**src/rtl/exe_ctrl.sv**
```systemverilog
// Execute-stage sequencer: single-cycle writeback, multi-cycle MUL/MULH, LW/SW handshake, branch flush.
// Optional EXE_MEM_TIMEOUT_EN adds a MEM_TIMEOUT-cycle abort on a missing mem_ack (pulses mem_err).
module exe_ctrl #(
   parameter int unsigned MUL_LAT = 3
`ifdef EXE_MEM_TIMEOUT_EN
   , parameter int unsigned MEM_TIMEOUT = 64
`endif
) (
   input  logic        clk,
   input  logic        rst_n,
   input  logic        in_valid,
   output logic        in_ready,
   input  logic [4:0]  in_optype,
   input  logic [4:0]  in_rd,
   input  logic [31:0] in_store_data,
   input  logic [31:0] alu_res,
   input  logic        alu_write_reg,
   input  logic        alu_load_en,
   input  logic        alu_store_en,
   input  logic        alu_jmp_en,
   input  logic [31:0] alu_jmp_addr,
   output logic        stall,
   output logic        flush,
   output logic        pc_load,
   output logic [31:0] pc_target,
   output logic        mem_req,
   output logic        mem_we,
   output logic [31:0] mem_addr,
   output logic [31:0] mem_wdata,
   input  logic        mem_ack,
   input  logic [31:0] mem_rdata,
   output logic        wb_en,
   output logic [4:0]  wb_rd,
   output logic [31:0] wb_data,
   output logic        mem_err
);

   localparam int unsigned CW = $clog2(MUL_LAT + 1);
   // Decoder encodings of `I_MUL / `I_MULH
   localparam logic [4:0] OPT_MUL  = 5'd18;
   localparam logic [4:0] OPT_MULH = 5'd19;

   typedef enum logic [1:0] {S_IDLE, S_MUL, S_MEM, S_FLUSH} state_t;

   state_t        r_state, w_state;
   logic [CW-1:0] r_cnt, w_cnt;
   logic [4:0]    r_rd, w_rd;
   logic          r_in_ready, w_in_ready;
   logic          r_stall, w_stall;
   logic          r_flush, w_flush;
   logic          r_pc_load, w_pc_load;
   logic [31:0]   r_pc_target, w_pc_target;
   logic          r_mem_req, w_mem_req;
   logic          r_mem_we, w_mem_we;
   logic [31:0]   r_mem_addr, w_mem_addr;
   logic [31:0]   r_mem_wdata, w_mem_wdata;
   logic          r_wb_en, w_wb_en;
   logic [4:0]    r_wb_rd, w_wb_rd;
   logic [31:0]   r_wb_data, w_wb_data;
   logic          w_accept;
   logic          w_is_mul;
`ifdef EXE_MEM_TIMEOUT_EN
   localparam int unsigned TW = $clog2(MEM_TIMEOUT + 1);
   logic [TW-1:0] r_wait, w_wait;
   logic          r_mem_err, w_mem_err;
`endif

   assign w_accept = in_valid & r_in_ready;
   assign w_is_mul = (in_optype == OPT_MUL) || (in_optype == OPT_MULH);

   // Next-state and next-output logic
   always_comb begin
      w_state     = r_state;
      w_cnt       = r_cnt;
      w_rd        = r_rd;
      w_in_ready  = r_in_ready;
      w_stall     = r_stall;
      w_flush     = 1'b0;
      w_pc_load   = 1'b0;
      w_pc_target = r_pc_target;
      w_mem_req   = r_mem_req;
      w_mem_we    = r_mem_we;
      w_mem_addr  = r_mem_addr;
      w_mem_wdata = r_mem_wdata;
      w_wb_en     = 1'b0;
      w_wb_rd     = r_wb_rd;
      w_wb_data   = r_wb_data;
`ifdef EXE_MEM_TIMEOUT_EN
      w_wait      = r_wait;
      w_mem_err   = 1'b0;
`endif
      case (r_state)
         S_IDLE: begin
            if (w_accept) begin
               if (alu_jmp_en) begin
                  w_state     = S_FLUSH;
                  w_flush     = 1'b1;
                  w_pc_load   = 1'b1;
                  w_pc_target = alu_jmp_addr;
                  w_in_ready  = 1'b0;
               end else if (w_is_mul) begin
                  w_state    = S_MUL;
                  w_cnt      = CW'(MUL_LAT - 1);
                  w_rd       = in_rd;
                  w_stall    = 1'b1;
                  w_in_ready = 1'b0;
               end else if (alu_load_en || alu_store_en) begin
                  w_state     = S_MEM;
                  w_rd        = in_rd;
                  w_mem_req   = 1'b1;
                  w_mem_we    = alu_store_en;
                  w_mem_addr  = alu_res;
                  w_mem_wdata = in_store_data;
                  w_stall     = 1'b1;
                  w_in_ready  = 1'b0;
`ifdef EXE_MEM_TIMEOUT_EN
                  w_wait      = '0;
`endif
               end else if (alu_write_reg && (in_rd != 5'd0)) begin
                  w_wb_en   = 1'b1;
                  w_wb_rd   = in_rd;
                  w_wb_data = alu_res;
               end
            end
         end
         S_MUL: begin
            if (r_cnt == '0) begin
               w_state    = S_IDLE;
               w_stall    = 1'b0;
               w_in_ready = 1'b1;
               if (r_rd != 5'd0) begin
                  w_wb_en   = 1'b1;
                  w_wb_rd   = r_rd;
                  w_wb_data = alu_res;
               end
            end else begin
               w_cnt = r_cnt - CW'(1);
            end
         end
         S_MEM: begin
            // Ack wins over a simultaneous timeout expiry
            if (mem_ack) begin
               w_state    = S_IDLE;
               w_mem_req  = 1'b0;
               w_stall    = 1'b0;
               w_in_ready = 1'b1;
               if (!r_mem_we && (r_rd != 5'd0)) begin
                  w_wb_en   = 1'b1;
                  w_wb_rd   = r_rd;
                  w_wb_data = mem_rdata;
               end
            end
`ifdef EXE_MEM_TIMEOUT_EN
            else if (r_wait == TW'(MEM_TIMEOUT - 1)) begin
               w_state    = S_IDLE;
               w_mem_req  = 1'b0;
               w_stall    = 1'b0;
               w_in_ready = 1'b1;
               w_mem_err  = 1'b1;
            end else begin
               w_wait = r_wait + TW'(1);
            end
`endif
         end
         S_FLUSH: begin
            w_state    = S_IDLE;
            w_in_ready = 1'b1;
         end
         default: begin
            w_state    = S_IDLE;
            w_stall    = 1'b0;
            w_mem_req  = 1'b0;
            w_in_ready = 1'b1;
         end
      endcase
   end

   always_ff @(posedge clk or negedge rst_n) begin
      if (!rst_n) begin
         r_state     <= S_IDLE;
         r_cnt       <= '0;
         r_rd        <= '0;
         r_in_ready  <= 1'b1;
         r_stall     <= 1'b0;
         r_flush     <= 1'b0;
         r_pc_load   <= 1'b0;
         r_pc_target <= '0;
         r_mem_req   <= 1'b0;
         r_mem_we    <= 1'b0;
         r_mem_addr  <= '0;
         r_mem_wdata <= '0;
         r_wb_en     <= 1'b0;
         r_wb_rd     <= '0;
         r_wb_data   <= '0;
`ifdef EXE_MEM_TIMEOUT_EN
         r_wait      <= '0;
         r_mem_err   <= 1'b0;
`endif
      end else begin
         r_state     <= w_state;
         r_cnt       <= w_cnt;
         r_rd        <= w_rd;
         r_in_ready  <= w_in_ready;
         r_stall     <= w_stall;
         r_flush     <= w_flush;
         r_pc_load   <= w_pc_load;
         r_pc_target <= w_pc_target;
         r_mem_req   <= w_mem_req;
         r_mem_we    <= w_mem_we;
         r_mem_addr  <= w_mem_addr;
         r_mem_wdata <= w_mem_wdata;
         r_wb_en     <= w_wb_en;
         r_wb_rd     <= w_wb_rd;
         r_wb_data   <= w_wb_data;
`ifdef EXE_MEM_TIMEOUT_EN
         r_wait      <= w_wait;
         r_mem_err   <= w_mem_err;
`endif
      end
   end

   assign in_ready  = r_in_ready;
   assign stall     = r_stall;
   assign flush     = r_flush;
   assign pc_load   = r_pc_load;
   assign pc_target = r_pc_target;
   assign mem_req   = r_mem_req;
   assign mem_we    = r_mem_we;
   assign mem_addr  = r_mem_addr;
   assign mem_wdata = r_mem_wdata;
   assign wb_en     = r_wb_en;
   assign wb_rd     = r_wb_rd;
   assign wb_data   = r_wb_data;
`ifdef EXE_MEM_TIMEOUT_EN
   assign mem_err   = r_mem_err;
`else
   assign mem_err   = 1'b0;
`endif

endmodule

```
**config.mk**
```make
export PLATFORM = ihp-sg13g2
export DESIGN_NAME = exe_ctrl
export DESIGN_NICKNAME = d
export VERILOG_FILES = /design/src/rtl/exe_ctrl.sv
export SDC_FILE = /design/constraint.sdc
export NUM_CORES = 1
export LEC_CHECK = 0
export BUFFER_PORTS_ARGS = -buffer_cell sg13g2_buf_2
export CAP_MARGIN = 20
export CORE_MARGIN = 24
export CORE_UTILIZATION = 49
export CTS_CLUSTER_SIZE = 7
export DETAILED_ROUTE_END_ITERATION = 8
export HOLD_SLACK_MARGIN = 0.05
export PLACE_DENSITY = 0.82
export REMOVE_ABC_BUFFERS = 1
export SLEW_MARGIN = 5
export SYNTH_ARGS = -nofsm -noshare
export SYNTH_HDL_FRONTEND = slang
export SYNTH_SLANG_ARGS = --single-unit
```
**constraint.sdc**
```tcl
create_clock -name clk -period 1.62 [get_ports clk]
set_input_delay 0.243 -clock clk [delete_from_list [all_inputs] [get_ports clk]]
set_output_delay 0.243 -clock clk [all_outputs]
set_load 0.05 [all_outputs]
```
Yosys cells after proc, flatten, opt, wreduce, memory -nomap -nowiden
Cells that the tools add are included.

storage, ports and cells
  register bits = 148
  latch bits = 0
  bits in writable memories = 0
  bits in read-only memories = 0
  input bits = 146
  output and inout port bits = 141
  logic and storage cells = 123
  memories kept = 0

operators by class
  $add $sub $neg = 1
  multiply operators = 0
  div/mod/pow operators = 0
  magnitude comparators = 0
  equality and inequality tests = 19
  shift-type cells = 0
  multiplexer cells = 65
  bitwise logic cells = 3
  reduce and logical (&&, ||, !) cells = 21

operators with widths
  cell                                           count
  32-bit two-way mux                             9
  32-bit case mux with 3 select lines            1
  5-bit two-way mux                              11
  1-bit two-way mux                              27
  2-bit inequality test (second input constant)  12
  2-bit two-way mux                              10
  5-bit case mux with 3 select lines             1
  6-bit AND reduction                            2
  5-bit equality test (second input constant)    2
  10-bit AND reduction                           1
  5-bit AND reduction                            2
  5-bit nonzero test                             2
  2-bit case mux with 4 select lines             1
  4-bit AND reduction                            2
  1-bit case mux with 3 select lines             2
  2-bit nonzero test                             3
  2-bit equality test (second input constant)    2
  2-bit zero test                                2
  4-bit inequality test (second input constant)  1
  1-bit case mux with 4 select lines             1
  2-bit case mux with 2 select lines             1
  3-bit inequality test (second input constant)  1
  3-bit AND reduction                            1
  3-bit nonzero test                             1
  other kinds (8)                                11

Logic depth before layout (Yosys ltp)
Gate-level depths: netlist of the first run.

  word-level depth = 8
  gate-level depth with buffers = 10
  depth with buffers taken out = 5

Worst setup path before layout of the first run
OpenSTA, ideal clock, no wires.

  kind = register to register
  from = register r_state[0]
  to = register r_wb_data[10] (netlist: wb_data[10])
  arrival = 1.188 ns
  data required time = 1.497 ns
  slack = 0.308 ns
  stages on the path, launching flop included = 11
  buffers on the path = 5
  period minus slack after synthesis = 1.312 ns
  cells stage by stage = dfrbpq_1 -> buf_8 -> nand2b_1 -> buf_2 -> nand2_1 -> buf_4 -> and2_1 -> nor4_2 -> buf_8 -> buf_16 -> mux2_1

between the ends
  word-level cells in the longest chain between the ends = 3
  elaborated cells between the ends (all ways) = 15
  classes of those cells = eq/ne (11); mux (1); reduce/logical (3)

RTL lines
  item                                                                   RTL line  RTL
  from (decl)                                                            45        state_t r_state, w_state;
  from (signal assigned)                                                 200       r_state <= w_state;
  2-bit equality test (tied with other cells)                            92        case (r_state)
  2-bit inequality test (no line) or 3-bit nonzero test (tied branches)  --
  10-bit AND reduction (no line)                                         --
  to (signal assigned)                                                   214       r_wb_data <= w_wb_data;
  to (decl)                                                              59        logic [31:0] r_wb_data, w_wb_data;

Several ways; a longest one is shown, not always the timed one.
A chain may end at the register's enable or synchronous reset.

Worst setup path in the final report of the first run
  from = register r_state[1]
  to = register r_wb_data[28] (netlist: wb_data[28])

The elaborated chain is that of the path after synthesis.

==> reports/results.ini, run 1 <==
[run_status]
status=finished with violations
violations=fanout limit

[sta]
drv_slew=0
drv_fanout=1
rsz0062_at_grt=no
finalSetupViolCount=0
fin_worst_skew_ns=0.00550
finalHoldViolations=0
fin_crit_ns=1.52
max_slew_margin=0.887
fmax_mhz=657
worstMarginPinSlew_ns=0.284
finalCritPeriodShare=0.940
finalWorstSetupSlack_ns=0.0979
fin_tns_setup_ns=0

[power_and_ir_drop]
ir_worst_vdd_mv=7.98
p_per_area_nw_per_um2=1190
p_total_mw=19.1
p_leak_nw=560

[clock_network]
h-tree-depth=5
cts_root_buf=buf_8
clock_path_buffers=3
cts_tree=built
clock_latency_ns=0.37
cts-buffers-inserted=49
numClockSinks=148
clk_pin_slew_worst_paths_ns=0.02

[synth]
postSynthAreaPerCell_um2=27.4
synth_xor_area_frac=0
synth_comb_area_leader=multiplexers
postSynthCellCount=414
synth_warnings=1
yosys.area_share.simple=0.0321
synth_common_cells=mux2_1 (176), dfrbpq_1 (148), buf_1 (12), nand2_1 (9), buf_2 (8)
syn_area_um2=11400
ys.flop_type=dfrbpq_1
ys_ff_latch=148
synth_top_area_cell=dfrbpq_1
synth.most_common_cell=mux2_1
synth_top_area_frac=0.638
ys_types=26
synth.area.top_cells=dfrbpq_1 (64%), mux2_1 (28%), buf_16 (0.80%)
ys_seq_area_frac=0.638
synth_compound_area_frac=0.0160
synth.mux.area_fraction=0.281

[critical_path]
crit_end=wb_data[28]$_DFFE_PN0P_
crit_path_max_fanout=8
cp.arrival_ns=1.77
rrSetupSlack_ns=0.1
crit_type=reg2reg
cp-end-kind=flip-flop
r2r-start=r_state[1]$_DFFE_PN0P_
cp-startpoint=r_state[1]$_DFFE_PN0P_
timing.rr.end=wb_data[28]$_DFFE_PN0P_
ff2ff_path_depth=8
start_kind=flip-flop
cp.required_ns=1.87

[placed_design]
placed_cell_area_um2=14300
post-place-ws_ns=-0.430
dp_hpwl_um=23600
routabilityCongestion=0.570
portBuffers=284

[floorplan]
rows=39
die_x_um=200
start_util=0.506
core_area_um2=22400
dieArea_um2=40100
taps=0
die_y_um=200
ioPinCount=287

[detailed_routing]
drt_first_pass_iters=4
drc=0
drtIter0Drc=239
wl_per_cell_um=36.5
drtAntennaViolNets=0
via_per_inst=5.90
drt-total-wl_um=29800
num_vias=4814

[grt]
grt_pass1_vias=5104
antenna_found_initial=0
grt_pass1_wl_um=40900
grt_usage=0.0943
overflow=0
grt_max_degree=17

[cells_and_area]
nets=952
fin_area_um2=16100
area_growth_pct=41.8
diodes=0
drive_above_1_share=0.439

[worst_hold_path]
min_path_type=in2reg

[run]
max_cap_viol_count=0

==> final cells by class <==
type                    count  area, um^2
tie cells                   1        7.26
fillers                   904        6320
clock inverters            12        65.3
flip-flops and latches    148        7250
multi-input cells         234        3740
repair buffers            368        3520
clock buffers              49        1500
inverters                   4        21.8
==> flip-flops by register name, indices dropped and copies added (netlist names), 2 cells and up <==
register and flops:
wb_rd 5, mem_wdata 32, mem_addr 32, r_state 2
r_rd 5, r_cnt 2, wb_data 32, pc_target 32
==> report_power, final <==
part           total, mW  internal (mW)  switching, mW
Combinational       6.86           2.56           4.30
Clock               4.22           2.95           1.27
Sequential          8.05           7.42          0.624
Total               19.1           12.9           6.20
==> kinds of logic (layout without fill, tap and decap cells) <==
logic type | Yosys count | in the layout
mux | 176 | 176
compound gates | 18 | 18
other cells | 1 | 1
simple gates | 40 | 40
flops | 148 | 148
buf+inv | 31 | 433
==> worst min-delay path by stage <==
stage	startpoint	to	slack, ns	cells past startpoint
after global placement	r_cnt[0]$_DFFE_PN0P_	r_cnt[0]$_DFFE_PN0P_	0.29	2
after global routing	in_store_data[6]	mem_wdata[6]$_DFFE_PN0P_	0.05	2
after detailed placement	mem_req$_DFFE_PN0P_	mem_req$_DFFE_PN0P_	0.29	2
final	alu_jmp_addr[9]	pc_target[9]$_DFFE_PN0P_	0.07	2
after CTS	alu_jmp_addr[16]	pc_target[16]$_DFFE_PN0P_	0.05	2
after floorplan	r_cnt[0]$_DFFE_PN0P_	r_cnt[0]$_DFFE_PN0P_	0.28	2
==> cell usage in the layout (no fill, tap or decap) <==
cell	netlist	final
buf_2	8	295
mux2_1	176	176
dfrbpq_1	148	148
buf_1	12	45
buf_8	2	42
inv_1	4	16
buf_16	2	16
dlygate4sd3_1	0	16
nand2_1	9	9
a21oi_1	7	7
nor2_1	6	6
nand2b_1	5	5
o21ai_1	5	5
or2_1	4	4
and2_1	4	4
a21o_1	4	4
nand3_1	3	3
buf_4	3	3
nor4_1	2	2
nand4_1	2	2
a22oi_1	2	2
nand2b_2	1	1
nor2b_1	1	1
nand3b_1	1	1
nor4_2	1	1
nor3_1	1	1
tielo	1	1
==> routing by layer <==
layer | global-route usage | wire length (um)
Metal5 | 0 | 0
Metal4 | 0.00245 | 683
Metal3 | 0.135 | 11700
Metal2 | 0.253 | 17400
==> critical path, stage by stage, from the launching register on <==
cell and delay (ns):
dfrbpq_1 0.21, buf_2 0.14, a21oi_1 0.08, o21ai_1 0.13, nand2_1 0.15, nor4_2 0.18
buf_4 0.16, buf_2 0.16, mux2_1 0.19
==> through the flow <==
stage	instances	hold WS (ns)	utilization
final	816	0.0696	0.718
after global routing	816	0.0493	0.718
after CTS	799	0.0500	0.706
after detailed placement	737	0.287	0.635
after global placement	734	0.289	0.634
after floorplan	387	0.276	-
==> what timing repair did <==
action | in CTS | in global routing
setup buffers | 1 | 1
hold endpoints to repair | 0 | 16
pin swaps | 1 | 1
endpoints found under the setup margin | 33 | 39
hold buffers | 0 | 16
resized for setup | 1 | 4
(Power assumes the default switching activity.)
==> run 2, diff against run 1 <==
CELL_PAD_IN_SITES_DETAIL_PLACEMENT = 1   (was default)
CELL_PAD_IN_SITES_GLOBAL_PLACEMENT = 1   (was default)
CORE_UTILIZATION = 40   (was 49)
PLACE_DENSITY = default   (was 0.82)
PLACE_DENSITY_LB_ADDON = 0.1   (was default)
==> run 2 against run 1 <==
The run still ends with fanout limit unresolved. Critical path depth rose by 1. Count of clock-buffer cells in the layout unchanged. Power grew 0.12%. Via count fell by 1.6%. Maximum frequency rose by 0.81%. Cell area up 0.89%. Core utilization down 12 points.
==> reports/results.ini, run 2 (synthesis results as in run 1) <==
[critical_path]
ff2ff_path_depth=9
crit_chain=buf_2, or2_1, a21o_1, nand3_1, nor4_2, buf_2, buf_8, buf_1, mux2_1
cp-end-kind=flip-flop
cp.arrival_ns=1.75
crit_top_cell=buf_2
rrSetupSlack_ns=0.11
cpMaxStageDelayCell=dfrbpq_1
r2r-start=r_state[1]$_DFFE_PN0P_
cp_slowest_stage_delay_ns=0.24
crit_type=reg2reg
start_kind=flip-flop
cp.required_ns=1.86
crit_path_max_fanout=7
timing.rr.end=wb_data[28]$_DFFE_PN0P_

[clock_network]
numClockSinks=148
clk_pin_slew_worst_paths_ns=0.03
cts_tree=built
clock_path_buffers=3
clock_latency_ns=0.37
cts_root_buf=buf_8
cts-buffers-inserted=49
h-tree-depth=5

[sta]
drv_slew=0
finalCritPeriodShare=0.932
max_slew_margin=0.896
fin_crit_ns=1.51
fin_worst_skew_ns=0.00552
worstMarginPinSlew_ns=0.261
drv_fanout=1
fin_tns_setup_ns=0
finalSetupViolCount=0
finalHoldViolations=0
hold_ws_ns=0.0691
fmax_mhz=662

[power_and_ir_drop]
p_leak_nw=778
p_total_mw=19.1
ir_worst_vdd_mv=12.1
p_per_area_nw_per_um2=1180

[floorplan]
dieArea_um2=46900
die_y_um=217
core_area_um2=27400
rows=43
taps=0
die_x_um=217
ioPinCount=287
start_util=0.415

[placed_design]
placed_cell_area_um2=14100
placed_cells=734
portBuffers=284
dp_hpwl_um=25300
routabilityCongestion=0.613

[cells_and_area]
final_cell_count_no_fill=828
diodes=0
drive_above_1_share=0.434
nets=964
mostFrequentLayoutCell=buf_2
fin_area_um2=16300
area_growth_pct=43.1
layout_common_cells=buf_2 (301), mux2_1 (176), dfrbpq_1 (148)

[worst_hold_path]
hold_end=mem_wdata[12]$_DFFE_PN0P_
worst_hold_path.num_cells=2
hp-start=in_store_data[12]
min_path_type=in2reg

[run]
max_cap_viol_count=0

[run_status]
violations=fanout limit
status=finished with violations

[detailed_routing]
via_per_inst=5.72
num_vias=4739
wl_per_cell_um=38.4
drtIter0Drc=139
drtAntennaViolNets=0
drc=0
drt_first_pass_iters=4
drt-total-wl_um=31800

[grt]
antenna_found_initial=0
grt_max_degree=17
grt_pass1_vias=5311
overflow=0
grt_usage=0.0877
grt_pass1_wl_um=44900

run 2: critical path: cells and delay by family (launching register included):
| family | cells | cell delay, ns |
|---|---|---|
| buffers and inverters | 4 | 0.49 |
| multiplexers | 1 | 0.19 |
| AO/OA/AOI/OAI | 1 | 0.08 |
| AND/OR/NAND/NOR | 3 | 0.38 |
| flip-flops | 1 | 0.24 |
run 2: metal layers:
metal / vias to the layer above / global-route usage / routed length (um)
Metal1: 2406 / - / -
Metal2: 2305 / 0.223 / 18100
Metal3: 28 / 0.135 / 13500
Metal4: 0 / 0.00278 / 243
Metal5: - / 0 / 0
run 2: what timing repair did:
item | in CTS | in global routing
hold endpoints to repair | 12 | 19
hold buffers | 12 | 19
setup buffers | 0 | 2
gates resized for setup | 0 | 5
endpoints found under the setup margin | 0 | 23
run 2: worst max path at each step:
stage,start,cells after the start,to,slack [ns]
4_1_cts,r_state[1]$_DFFE_PN0P_,7,mem_wdata[31]$_DFFE_PN0P_,0.04
5_1_grt,r_state[1]$_DFFE_PN0P_,9,wb_data[28]$_DFFE_PN0P_,-0.004
2_1_floorplan,r_state[1]$_DFFE_PN0P_,4,mem_addr[0]$_DFFE_PN0P_,-2.05
3_5_place_dp,r_state[1]$_DFFE_PN0P_,7,mem_wdata[31]$_DFFE_PN0P_,0.05
6_report,r_state[1]$_DFFE_PN0P_,9,wb_data[28]$_DFFE_PN0P_,0.11
3_3_place_gp,r_state[1]$_DFFE_PN0P_,7,mem_wdata[0]$_DFFE_PN0P_,0.11
run 2: report_power, final:
part	switching, mW	internal, mW
sequential	0.602	7.42
clock	1.28	2.95
combinational	4.31	2.58
total	6.20	13.0
run 2: stage by stage:
step / worst slack, ns / util
CTS: 0.0441 / 0.581
finish: 0.110 / 0.593
global route: -0.00414 / 0.593
global placement: 0.111 / 0.516
floorplan: -2.05 / -
detailed placement: 0.0522 / 0.516
run 2: cell type report:
type / instances / area [um^2]
clock buffer: 49 / 1500
clock inverter: 12 / 65.3
fill: 1578 / 11100
inverter: 4 / 21.8
multi-input combinational: 234 / 3740
sequential: 148 / 7250
tie: 1 / 7.26
timing repair buffer: 380 / 3660
